**src/rtl/l1_line_responder.sv**
```systemverilog
// Line-wide L1 fill/writeback responder: buffers one cache line and moves it
// to or from the next level as a burst of narrower beats.
module l1_line_responder #(
    parameter int unsigned ADDR_WIDTH = 16,
    parameter int unsigned LINE_WIDTH = 128,
    parameter int unsigned BEAT_WIDTH = 32
) (
    input  logic                  clk,
    input  logic                  rst_n,
    input  logic [ADDR_WIDTH-1:0] pmem_address,
    input  logic                  pmem_read,
    input  logic                  pmem_write,
    input  logic [LINE_WIDTH-1:0] pmem_wdata,
    output logic [LINE_WIDTH-1:0] pmem_rdata,
    output logic                  pmem_resp,
    output logic [ADDR_WIDTH-1:0] burst_address,
    output logic                  burst_read,
    output logic                  burst_write,
    output logic [BEAT_WIDTH-1:0] burst_wdata,
    input  logic [BEAT_WIDTH-1:0] burst_rdata,
    input  logic                  burst_resp
);

    localparam int unsigned NBEATS = LINE_WIDTH / BEAT_WIDTH;
    localparam int unsigned CNT_W  = $clog2(NBEATS);
    localparam int unsigned OFF_W  = $clog2(LINE_WIDTH / 8);

    localparam logic [CNT_W-1:0]      LAST_BEAT = CNT_W'(NBEATS - 1);
    localparam logic [ADDR_WIDTH-1:0] OFF_MASK  = ADDR_WIDTH'((1 << OFF_W) - 1);

    typedef enum logic [1:0] {
        StIdle,
        StRBurst,
        StWBurst,
        StResp
    } state_t;

    state_t                state_q, state_d;
    logic [CNT_W-1:0]      cnt_q, cnt_d;
    logic [LINE_WIDTH-1:0] buf_q, buf_d;
    logic [ADDR_WIDTH-1:0] addr_q, addr_d;

    always_ff @(posedge clk or negedge rst_n) begin
        if (!rst_n) begin
            state_q <= StIdle;
            cnt_q   <= '0;
            buf_q   <= '0;
            addr_q  <= '0;
        end else begin
            state_q <= state_d;
            cnt_q   <= cnt_d;
            buf_q   <= buf_d;
            addr_q  <= addr_d;
        end
    end

    always_comb begin
        state_d     = state_q;
        cnt_d       = cnt_q;
        buf_d       = buf_q;
        addr_d      = addr_q;
        pmem_resp   = 1'b0;
        burst_read  = 1'b0;
        burst_write = 1'b0;
        burst_wdata = '0;

        case (state_q)
            StIdle: begin
                // Write takes priority; a simultaneous read must be re-presented.
                if (pmem_write) begin
                    addr_d  = pmem_address & ~OFF_MASK;
                    buf_d   = pmem_wdata;
                    cnt_d   = '0;
                    state_d = StWBurst;
                end else if (pmem_read) begin
                    addr_d  = pmem_address & ~OFF_MASK;
                    cnt_d   = '0;
                    state_d = StRBurst;
                end
            end
            StWBurst: begin
                burst_write = 1'b1;
                burst_wdata = buf_q[BEAT_WIDTH*int'(cnt_q) +: BEAT_WIDTH];
                if (burst_resp) begin
                    cnt_d = cnt_q + CNT_W'(1);
                    if (cnt_q == LAST_BEAT) state_d = StResp;
                end
            end
            StRBurst: begin
                burst_read = 1'b1;
                if (burst_resp) begin
                    buf_d[BEAT_WIDTH*int'(cnt_q) +: BEAT_WIDTH] = burst_rdata;
                    cnt_d = cnt_q + CNT_W'(1);
                    if (cnt_q == LAST_BEAT) state_d = StResp;
                end
            end
            StResp: begin
                // Request lines are not sampled here, so a held request is served once.
                pmem_resp = 1'b1;
                state_d   = StIdle;
            end
            default: state_d = StIdle;
        endcase
    end

    assign pmem_rdata    = buf_q;
    assign burst_address = addr_q;

endmodule

```
**config.mk**
```make
export PLATFORM = ihp-sg13g2
export DESIGN_NAME = l1_line_responder
export DESIGN_NICKNAME = d
export VERILOG_FILES = /design/src/rtl/l1_line_responder.sv
export SDC_FILE = /design/constraint.sdc
export NUM_CORES = 1
export LEC_CHECK = 0
export BUFFER_PORTS_ARGS = -buffer_cell sg13g2_buf_2
export CAP_MARGIN = 20
export CORE_ASPECT_RATIO = 0.8
export CORE_MARGIN = 30
export CORE_UTILIZATION = 51
export CTS_BUF_LIST = sg13g2_buf_8
export CTS_CLUSTER_SIZE = 6
export DETAILED_ROUTE_END_ITERATION = 10
export GPL_ROUTABILITY_DRIVEN = 0
export PLACE_DENSITY_LB_ADDON = 0.08
export SLEW_MARGIN = 5
export SYNTH_ARGS = -nofsm -noshare
export SYNTH_HDL_FRONTEND = slang
export SYNTH_SLANG_ARGS = --single-unit
```
**constraint.sdc**
```tcl
create_clock -name clk -period 1.3 [get_ports clk]
set_input_delay 0.26 -clock clk [delete_from_list [all_inputs] [get_ports clk]]
set_output_delay 0.26 -clock clk [all_outputs]
set_load 0.01 [all_outputs]
```
==> results.ini, run 1 <==
[outcome]
status=complete, but fails checks
violations=max-fanout violations, negative setup slack

[routing]
ant_nets=0
metal2_length_um=24480
routed_wl_um=46280
drc=0
viasPerCell=5.913
dr_total_vias=7568
wl_metal4_um=1195
dr_wl_metal3_um=20600
first_pass_iters=5
wire_per_inst_um=36.15
drt_iter0_markers=419

[setup_path]
r2r_cells=14
end_kind=register
path_delay_family=buffers and inverters
criticalPathCategory=reg -> reg
crit_path_cell_trace=buf_8 -> nand2b_2 -> buf_1 -> buf_1 -> buf_1 -> buf_1 -> buf_2 -> buf_2 -> buf_1 -> buf_1 -> buf_2 -> a21oi_2 -> xnor2_1 -> and2_1
cp_max_fo=7
cp.arrival_ns=1.65
path_buf_inv=10
cp_common_cell=buf_1
slowest_stage=dfrbpq_2
crit_required_ns=1.49
path_depth=14
worstSetupStartpointType=register
cpPeakStageDelay_ns=0.19

[clock_tree]
clock_sinks=144
h-tree-depth=5
cts_tree=built
numCtsBuffers=49
root_buffer=buf_8
clkLatencyLatePin_ns=0.30
clk_pin_slew_ns=0.03
clock_path_buffers=3

[timing]
slew_viol_final=0
hold_viol=0
rsz0062_at_grt=true
slew_headroom=0.9166
period_needed_ns=1.465
fin_crit_sh=1.127
finalClockSkew_ns=0.006934
drv_fanout=1
setup_viol=33
fmaxAchievable_mhz=682.6
setup_ws_ns=-0.1649
worst_pin_slew_ns=0.2091

[hold_path]
hp-class=in -> reg
hold_depth=2

[global_routing]
antenna_found_initial=0
grt_pass1_vias=7925
grt-ovfl-total=0
grt_pass1_wl_um=64780
grt_max_degree=17
gr-usage-all-layers=0.1130

[yosys]
yosysSeqAreaShare=0.4885
synth_ff_type=dfrbpq_1
synth.distinct_cells=28
postSynthCellCount=743
syn_avg_cell_area_sq_um=19.44
synth.area.top_cells=dfrbpq_1, mux2_1, mux4_1
syn_area_sq_um=14440
synth_commonest_cells=dfrbpq_1, mux2_1, o21ai_1, nand2_1, inv_1
synth_seq_cells=144
synth_top_area_share=0.4885
yosysMostFrequentCell=dfrbpq_1
ys.warnings.count=1
synth.largest_area_cell=dfrbpq_1

[power_and_ir_drop]
power_density_nw_per_um2=1194
ir_drop_uv=21500
p_leak_uw=0.6356
total_power_uw=24400

[floorplan]
die-height_um=210.5
dieWidth_um=248.1
taps=0
std_cell_rows=39
die_area_sq_um=52230
io-pin-count=360
coreArea_sq_um=27670
start_util=0.5219

[layout]
num-fill-cells=1244
fin_nets=1447
synthToLayoutAreaGrowth_pct=41.51
register_area_sq_um=7058
diodes=0
multi_input_area_sq_um=6298
drive_above_1_share=0.3969
utilization=0.7386

[place]
numPortBuffers=351
place_hpwl_um=37420

[job]
maxCapViolCount=0

==> through the flow <==
stage	instances	hold WS (ns)	area [sq um]	setup WS (ns)	setup TNS (ns)
final	1280	0.1496	20440	-0.1649	-3.070
after global routing	1280	0.1152	20440	-0.2044	-5.825
after CTS	1261	0.1287	20040	-0.1604	-4.093
after detailed placement	1181	0.3084	18360	-0.06411	-0.3852
after global placement	1180	0.3061	18350	0.04121	0
after floorplan	746	0.3158	14460	0.1604	0
==> power breakdown <==
group	total, uW	switching [uW]	internal, uW
registers	10200	1210	9010
clock network	4250	1450	2790
logic	9930	4200	5730
total	24400	6860	17500
==> flip-flops by register name (all words and copies together), names as in the netlist <==
signal,flops
pmem_rdata,128
state_q,2
burst_address,12
cnt_q,2
==> cells in the final DEF, fill, tap and decap left out <==
master,instances
nand3_1,3
nand2_2,2
nand2b_1,1
nor2_1,35
inv_4,3
buf_1,92
a21oi_1,33
tielo,4
buf_8,87
buf_4,12
nor3_2,1
nand2b_2,2
and2_1,34
o21ai_1,99
mux2_1,108
nand2_1,98
nor2b_2,1
a21oi_2,5
dfrbpq_1,142
nand4_1,4
nor2_2,1
dfrbpq_2,2
buf_2,384
xnor2_1,1
buf_16,8
inv_1,51
mux4_1,32
a221oi_1,2
a22oi_1,32
or3_1,1
==> path summary, 6_finish.rpt <==
check | start | end | slack (ns)
min in group asynchronous | rst_n | pmem_rdata[113]$_DFFE_PN0P_ | 0.37
min | pmem_address[10] | burst_address[10]$_DFFE_PN0P_ | 0.15
min reg2reg | burst_address[10]$_DFFE_PN0P_ | burst_address[10]$_DFFE_PN0P_ | 0.31
max in group asynchronous | rst_n | burst_address[7]$_DFFE_PN0P_ | 0.63
max reg2reg | state_q[0]$_DFFE_PN0P_ | cnt_q[1]$_DFFE_PN0P_ | -0.16
max | state_q[0]$_DFFE_PN0P_ | cnt_q[1]$_DFFE_PN0P_ | -0.16
==> cell type report <==
type | count | share of cell area
clock buffers | 49 | 0.05656
clock inverters | 16 | 0.004262
inverters | 38 | 0.01092
multi-input cells | 495 | 0.3082
flip-flops and latches | 144 | 0.3454
tie cells | 4 | 0.001421
repair buffers | 534 | 0.2733
==> what timing repair did <==
item                                   4_1_cts  5_1_grt
setup endpoints to repair                   41      126
resized for setup                           32       41
endpoints found under the hold margin        0        0
hold buffers                                 0        0
setup buffers                               15       20
pin swaps                                   22       14
gates cloned                                 0        0
==> per-layer routing <==
metal	global-route usage	part of all wire	vias to the layer above
Metal5	0	0	-
Metal4	0.001482	0.026	0
Metal3	0.1832	0.45	176
Metal2	0.2768	0.53	3561
Metal1	-	-	3831
==> cell families after synthesis <==
logic type,count (synthesis),share of synthesized area
and+or+nand+nor,183,0.1001
AOI/OAI and AO/OA,171,0.1133
DFF,144,0.4885
muxes,140,0.2201
buffers and inverters,103,0.07640
xor gates and xnor gates,1,0.001005
other,1,0.0005026
Note: power is estimated with default switching activity, not from simulation.
==> run 2, diff against run 1 <==
--- a/config.mk
+++ b/config.mk
@@ -6,7 +6,7 @@
 export NUM_CORES = 1
 export LEC_CHECK = 0
 export BUFFER_PORTS_ARGS = -buffer_cell sg13g2_buf_2
-export CAP_MARGIN = 20
+export CAP_MARGIN = 10
 export CORE_ASPECT_RATIO = 0.8
 export CORE_MARGIN = 30
 export CORE_UTILIZATION = 51
==> constraint.sdc (replaced) <==
create_clock -name clk -period 1.6 [get_ports clk]
set_input_delay 0.24 -clock clk [delete_from_list [all_inputs] [get_ports clk]]
set_output_delay 0.24 -clock clk [all_outputs]
set_load 0.01 [all_outputs]
==> run 2 against run 1 <==
  * Cell area is 6.1% lower
  * Global-route usage is 0.29 points lower
  * The run ends with max-fanout violations unresolved
  * Largest cell class unchanged
  * Critical path depth is 7 lower
==> results.ini, run 2 (same netlist as run 1, synthesis figures left out) <==
[clock_tree]
cts_tree=built
ctsHoldBuffers=0  ; unchanged
root_buffer=buf_8
numCtsBuffers=49  ; unchanged
h-tree-depth=5  ; unchanged
cts_resized=6  ; -81%
clock_path_buffers=3  ; unchanged
postCtsSetupRepairBufs=0  ; -15
clk_pin_slew_ns=0.03  ; about the same
clock_sinks=144  ; unchanged
clkLatencyLatePin_ns=0.30  ; about the same

[global_routing]
antenna_found_initial=0  ; unchanged
grt-ovfl-total=0  ; unchanged
gr-usage-all-layers=0.1101  ; -0.002921
grt_pass1_wl_um=63040  ; -2.7%
grt_max_degree=17  ; unchanged
grt_pass1_vias=7749  ; -2.2%

[timing]
slew_viol_final=0  ; unchanged
fin_setup_tns_ns=0  ; +3.070 ns
hold_ws_ns=0.1351  ; -0.01445 ns
fin_crit_sh=0.9371
rsz0062_at_grt=false
setup_viol=0  ; -100%
slew_headroom=0.8844  ; -0.03227
period_needed_ns=1.499
drv_fanout=1  ; unchanged
finalClockSkew_ns=0.008013  ; +0.001079 ns
hold_viol=0  ; unchanged
fmaxAchievable_mhz=667.0
worst_pin_slew_ns=0.2900  ; +0.08090 ns

[floorplan]
coreArea_sq_um=27670  ; unchanged
std_cell_rows=39  ; unchanged
io-pin-count=360  ; unchanged
die_area_sq_um=52230  ; unchanged
taps=0  ; unchanged
dieWidth_um=248.1  ; unchanged
start_util=0.5219  ; unchanged
die-height_um=210.5  ; unchanged

[place]
numPortBuffers=351  ; unchanged
dpl_cell_area_sq_um=17890  ; -2.5%
place_hpwl_um=37560  ; +0.39%

[routing]
first_pass_iters=5  ; unchanged
wire_per_inst_um=36.77  ; +1.7%
ant_nets=0  ; unchanged
viasPerCell=5.942  ; +0.50%
routed_wl_um=45150  ; -2.4%
drc=0  ; unchanged
drt_iter0_markers=405  ; -3.3%
dr_total_vias=7297  ; -3.6%

[setup_path]
r2r-start=state_q[0]$_DFFE_PN0P_
cp.arrival_ns=1.26  ; -0.39 ns
worstSetupStartpointType=register
end_kind=primary output
criticalPathCategory=reg -> out
r2r_cells=7  ; -7
reg2reg_slack_ns=0.17  ; +0.33 ns
r2r-end=pmem_rdata[51]$_DFFE_PN0P_
crit_required_ns=1.36  ; -0.13 ns
cp_max_fo=7  ; unchanged

[layout]
diodes=0  ; unchanged
fin_area_sq_um=19180  ; -6.1%
largest_reg_flops=128  ; unchanged
fin_nets=1395  ; -3.6%
synthToLayoutAreaGrowth_pct=32.82
final_cell_mix=buf_2, dfrbpq_1, mux2_1
drive_above_1_share=0.3632  ; -0.03368
mostFrequentLayoutCell=buf_2

[hold_path]
hold_depth=2  ; unchanged
hp-start=pmem_address[7]
holdPathEnd=burst_address[7]$_DFFE_PN0P_
hp-class=in -> reg

[outcome]
status=complete, but fails checks
violations=max-fanout violations

[power_and_ir_drop]
p_leak_uw=0.6771  ; +6.5%
ir_drop_uv=11690  ; -46%
power_density_nw_per_um2=980.2  ; -18%

[job]
maxCapViolCount=0  ; unchanged

-- run 2: power breakdown --
| part | switching (uW) | internal [uW] | total (uW) |
|---|---|---|---|
| Clock | 1180 | 2270 | 3450 |
| Combinational | 3130 | 3880 | 7010 |
| Sequential | 1010 | 7320 | 8340 |
| Total | 5330 | 13500 | 18800 |
-- run 2: layer usage --
metal | track usage | wire length, um
Metal3 | 0.1809 | 20230
Metal4 | 0.001811 | 1252
Metal2 | 0.2662 | 23640
Metal5 | 0 | 33
-- run 2: final cells by class --
| cell class | count | area, sq um |
|---|---|---|
| clock buffers | 49 | 1156 |
| clock inverters | 16 | 87.09 |
| fillers | 1341 | 8488 |
| inverters | 38 | 223.2 |
| multi-input cells | 495 | 6281 |
| flip-flops and latches | 144 | 7056 |
| tie cells | 4 | 29.03 |
| repair buffers | 482 | 4347 |
-- run 2: how the worst max path moves through the flow --
stage,from,end,slack (ns)
6_report,state_q[0]$_DFFE_PN0P_,burst_wdata[29],0.10
5_1_grt,state_q[0]$_DFFE_PN0P_,burst_wdata[20],0.01
4_1_cts,cnt_q[1]$_DFFE_PN0P_,burst_wdata[17],0.01
3_5_place_dp,cnt_q[0]$_DFFE_PN0P_,pmem_rdata[116]$_DFFE_PN0P_,0.17
3_3_place_gp,cnt_q[0]$_DFFE_PN0P_,pmem_rdata[115]$_DFFE_PN0P_,0.23
2_1_floorplan,cnt_q[1]$_DFFE_PN0P_,burst_wdata[10],0.48
-- run 2: stage by stage --
stage	setup WS (ns)	power, uW	instances	utilization
floorplan	0.4804	12080	746	-
global placement	0.2285	15290	1163	0.6466
detailed placement	0.1705	15380	1163	0.6466
CTS	0.01439	18850	1228	0.6920
global route	0.01004	19640	1228	0.6932
finish	0.1007	18800	1228	0.6932
-- run 2: critical path, stage by stage, from the launching register on --
cell and delay, ns:
dfrbpq_1 0.21, buf_1 0.13, nand2b_2 0.16, inv_4 0.07, buf_8 0.10, buf_1 0.10
and2_1 0.10, buf_2 0.09
==> run 3, diff against run 2 <==
--- a/config.mk
+++ b/config.mk
@@ -9,12 +9,12 @@
 export CAP_MARGIN = 10
 export CORE_ASPECT_RATIO = 0.8
 export CORE_MARGIN = 30
-export CORE_UTILIZATION = 51
+export CORE_UTILIZATION = 34
 export CTS_BUF_LIST = sg13g2_buf_8
 export CTS_CLUSTER_SIZE = 6
 export DETAILED_ROUTE_END_ITERATION = 10
 export GPL_ROUTABILITY_DRIVEN = 0
-export PLACE_DENSITY_LB_ADDON = 0.08
+export PLACE_DENSITY = 0.58
 export SLEW_MARGIN = 5
 export SYNTH_ARGS = -nofsm -noshare
 export SYNTH_HDL_FRONTEND = slang
==> run 3 against run 2 <==
  * The run still ends with max-fanout violations unresolved
  * Register-to-register slack improved by 0.02 ns
  * Via count increased by 0.95%
  * Clock power about the same
  * Wire length increased by 6.2%
  * Sequential power decreased by 0.5%
  * Utilization decreased by 23 points
  * Worst hold slack got worse by 0.0061 ns
  * First-iteration DRC count decreased by 32%
  * Critical endpoint is now burst_wdata[6]
  * Non-clock buffer count increased by 1
  * Global-route usage decreased by 2.3 points
==> results.ini, run 3 (same netlist as run 1, synthesis figures left out) <==
[setup_path]
end_kind=primary output
worstSetupStartpointType=register
r2r_cells=7  ; unchanged
crit_required_ns=1.36  ; about the same
path_depth=5  ; -2
crit_path_cell_trace=buf_2 -> buf_4 -> mux4_1 -> and2_1 -> buf_2
r2r-start=state_q[1]$_DFFE_PN0P_
path_buf_inv=3  ; -2
timing.critical_path.from=cnt_q[0]$_DFFE_PN0P_
crit_end=burst_wdata[6]
r2r-end=pmem_rdata[65]$_DFFE_PN0P_
criticalPathCategory=reg -> out
reg2reg_slack_ns=0.19  ; +0.02 ns
slowest_stage=dfrbpq_1
cp.arrival_ns=1.25  ; about the same
path_delay_family=buffers and inverters
cp_max_fo=8  ; +1
cpPeakStageDelay_ns=0.24  ; +0.03 ns
cp_common_cell=buf_2

[routing]
wl_metal4_um=826  ; -34%
wire_per_inst_um=39.03  ; +6.2%
ant_nets=0  ; unchanged
dr_wl_metal3_um=22660  ; +12%
viasPerCell=5.993  ; +0.86%
metal2_length_um=24480  ; +3.6%
routed_wl_um=47970  ; +6.2%
dr_total_vias=7366  ; +0.95%
first_pass_iters=4  ; -1
drc=0  ; unchanged
drt_iter0_markers=274  ; -32%

[place]
post-place-cells=1164  ; +0.086%
dpl_cell_area_sq_um=18050  ; +0.90%
numPortBuffers=351  ; unchanged
place_hpwl_um=40090  ; +6.7%

[layout]
synthToLayoutAreaGrowth_pct=34.07
mostFrequentLayoutCell=buf_2
num-fill-cells=2516  ; +88%
drive_above_1_share=0.3751  ; +0.01191
multi_input_area_sq_um=6281  ; unchanged
fin_area_sq_um=19360  ; +0.95%
final-instance-count-excl-fill=1229  ; +0.081%
largest_reg_flops=128  ; unchanged
utilization=0.4641  ; -0.2291
final_cell_mix=buf_2, dfrbpq_1, mux2_1
diodes=0  ; unchanged
register_area_sq_um=7056  ; unchanged
fin_nets=1396  ; +0.072%

[clock_tree]
cts_tree=built
root_buffer=buf_8
clkLatencyLatePin_ns=0.30  ; about the same
postCtsSetupRepairBufs=0  ; unchanged
clk_pin_slew_ns=0.03  ; about the same
clock_sinks=144  ; unchanged
clock_path_buffers=3  ; unchanged
numCtsBuffers=49  ; unchanged
h-tree-depth=5  ; unchanged

[power_and_ir_drop]
power_density_nw_per_um2=981.0  ; about the same
ir_drop_uv=10420  ; -11%
p_leak_uw=1.529  ; +130%

[timing]
hold_viol=0  ; unchanged
fin_crit_sh=0.9312  ; -0.005889
worst_pin_slew_ns=0.2372  ; -0.05272 ns
drv_fanout=1  ; unchanged
fmaxAchievable_mhz=671.2  ; +0.63%
period_needed_ns=1.490  ; -0.009423 ns
fin_setup_tns_ns=0  ; unchanged
rsz0062_at_grt=false
finalClockSkew_ns=0.009043  ; +0.001031 ns
slew_headroom=0.9054  ; +0.02102
slew_viol_final=0  ; unchanged
setup_viol=0  ; unchanged

[floorplan]
start_util=0.3462  ; -0.1758
coreArea_sq_um=41720  ; +51%
std_cell_rows=48  ; +23%
io-pin-count=360  ; unchanged
taps=0  ; unchanged
dieWidth_um=290.4  ; +17%
die_area_sq_um=70960  ; +36%
die-height_um=244.3  ; +16%

[global_routing]
gr-usage-all-layers=0.08672  ; -0.02335
gr-usage-metal2=0.2032  ; -0.06300
grt_use_metal3=0.1494  ; -0.03152
grt-ovfl-total=0  ; unchanged
antenna_found_initial=0  ; unchanged
grt_max_degree=17  ; unchanged
grtUsagemetal4=0  ; -0.001811
grt_pass1_wl_um=67000  ; +6.3%
top_usage_layer=Metal2
grt_pass1_vias=7947  ; +2.6%

[job]
maxCapViolCount=0  ; unchanged

[outcome]
status=complete, but fails checks
violations=max-fanout violations

[hold_path]
hp-class=in -> reg

run 3: metrics by stage:
step                      total power [uW]  worst slack, ns  hold WS, ns
after floorplan                      12080           0.4804       0.3158
after global placement               15510           0.2084       0.3059
final                                18990           0.1101       0.1290
after detailed placement             15550           0.1848       0.3052
after global routing                 19940         0.004852      0.09541
after CTS                            19070        -0.006440       0.1020
run 3: power by group:
| part | switching, uW | total, uW | internal, uW |
|---|---|---|---|
| Combinational | 3260 | 7210 | 3950 |
| Sequential | 982 | 8300 | 7320 |
| Clock | 1210 | 3480 | 2270 |
| Total | 5450 | 19000 | 13500 |
run 3: worst min-delay path by stage:
stage	start	endpoint	slack (ns)	depth (start not counted)
final	pmem_address[8]	burst_address[8]$_DFFE_PN0P_	0.13	2
after global routing	pmem_address[6]	burst_address[6]$_DFFE_PN0P_	0.1	2
after CTS	pmem_address[8]	burst_address[8]$_DFFE_PN0P_	0.10	2
after detailed placement	pmem_rdata[101]$_DFFE_PN0P_	pmem_rdata[101]$_DFFE_PN0P_	0.31	2
after global placement	pmem_rdata[116]$_DFFE_PN0P_	pmem_rdata[116]$_DFFE_PN0P_	0.31	2
after floorplan	pmem_rdata[100]$_DFFE_PN0P_	pmem_rdata[100]$_DFFE_PN0P_	0.32	2
run 3: layout make-up:
type	instances	area share
sequential	144	0.3644
multi-input combinational	495	0.3244
clock inverter	16	0.004498
clock buffer	49	0.05969
inverter	38	0.01153
tie	4	0.001499
timing repair buffer	483	0.2339
run 3: timing repair:
item / in CTS / in global routing
gates resized for setup: 3 / 9
endpoints found under the setup margin: 27 / 26
pin swaps: 0 / 0
hold buffers: 0 / 0
hold endpoints to repair: 0 / 0
run 3: worst reg2reg max path, stage by stage (launching register included):
cell	delay (ns)
dfrbpq_1	0.20
nand2b_1	0.17
buf_1	0.23
buf_1	0.21
buf_1	0.19
nand2_1	0.13
o21ai_1	0.06
mux2_1	0.10
run 3: metal layers:
layer | up-vias | share of wire
Metal1 | 3717 | -
Metal2 | 3528 | 0.51
Metal3 | 119 | 0.47
Metal4 | 2 | 0.017
Metal5 | - | 0.000063
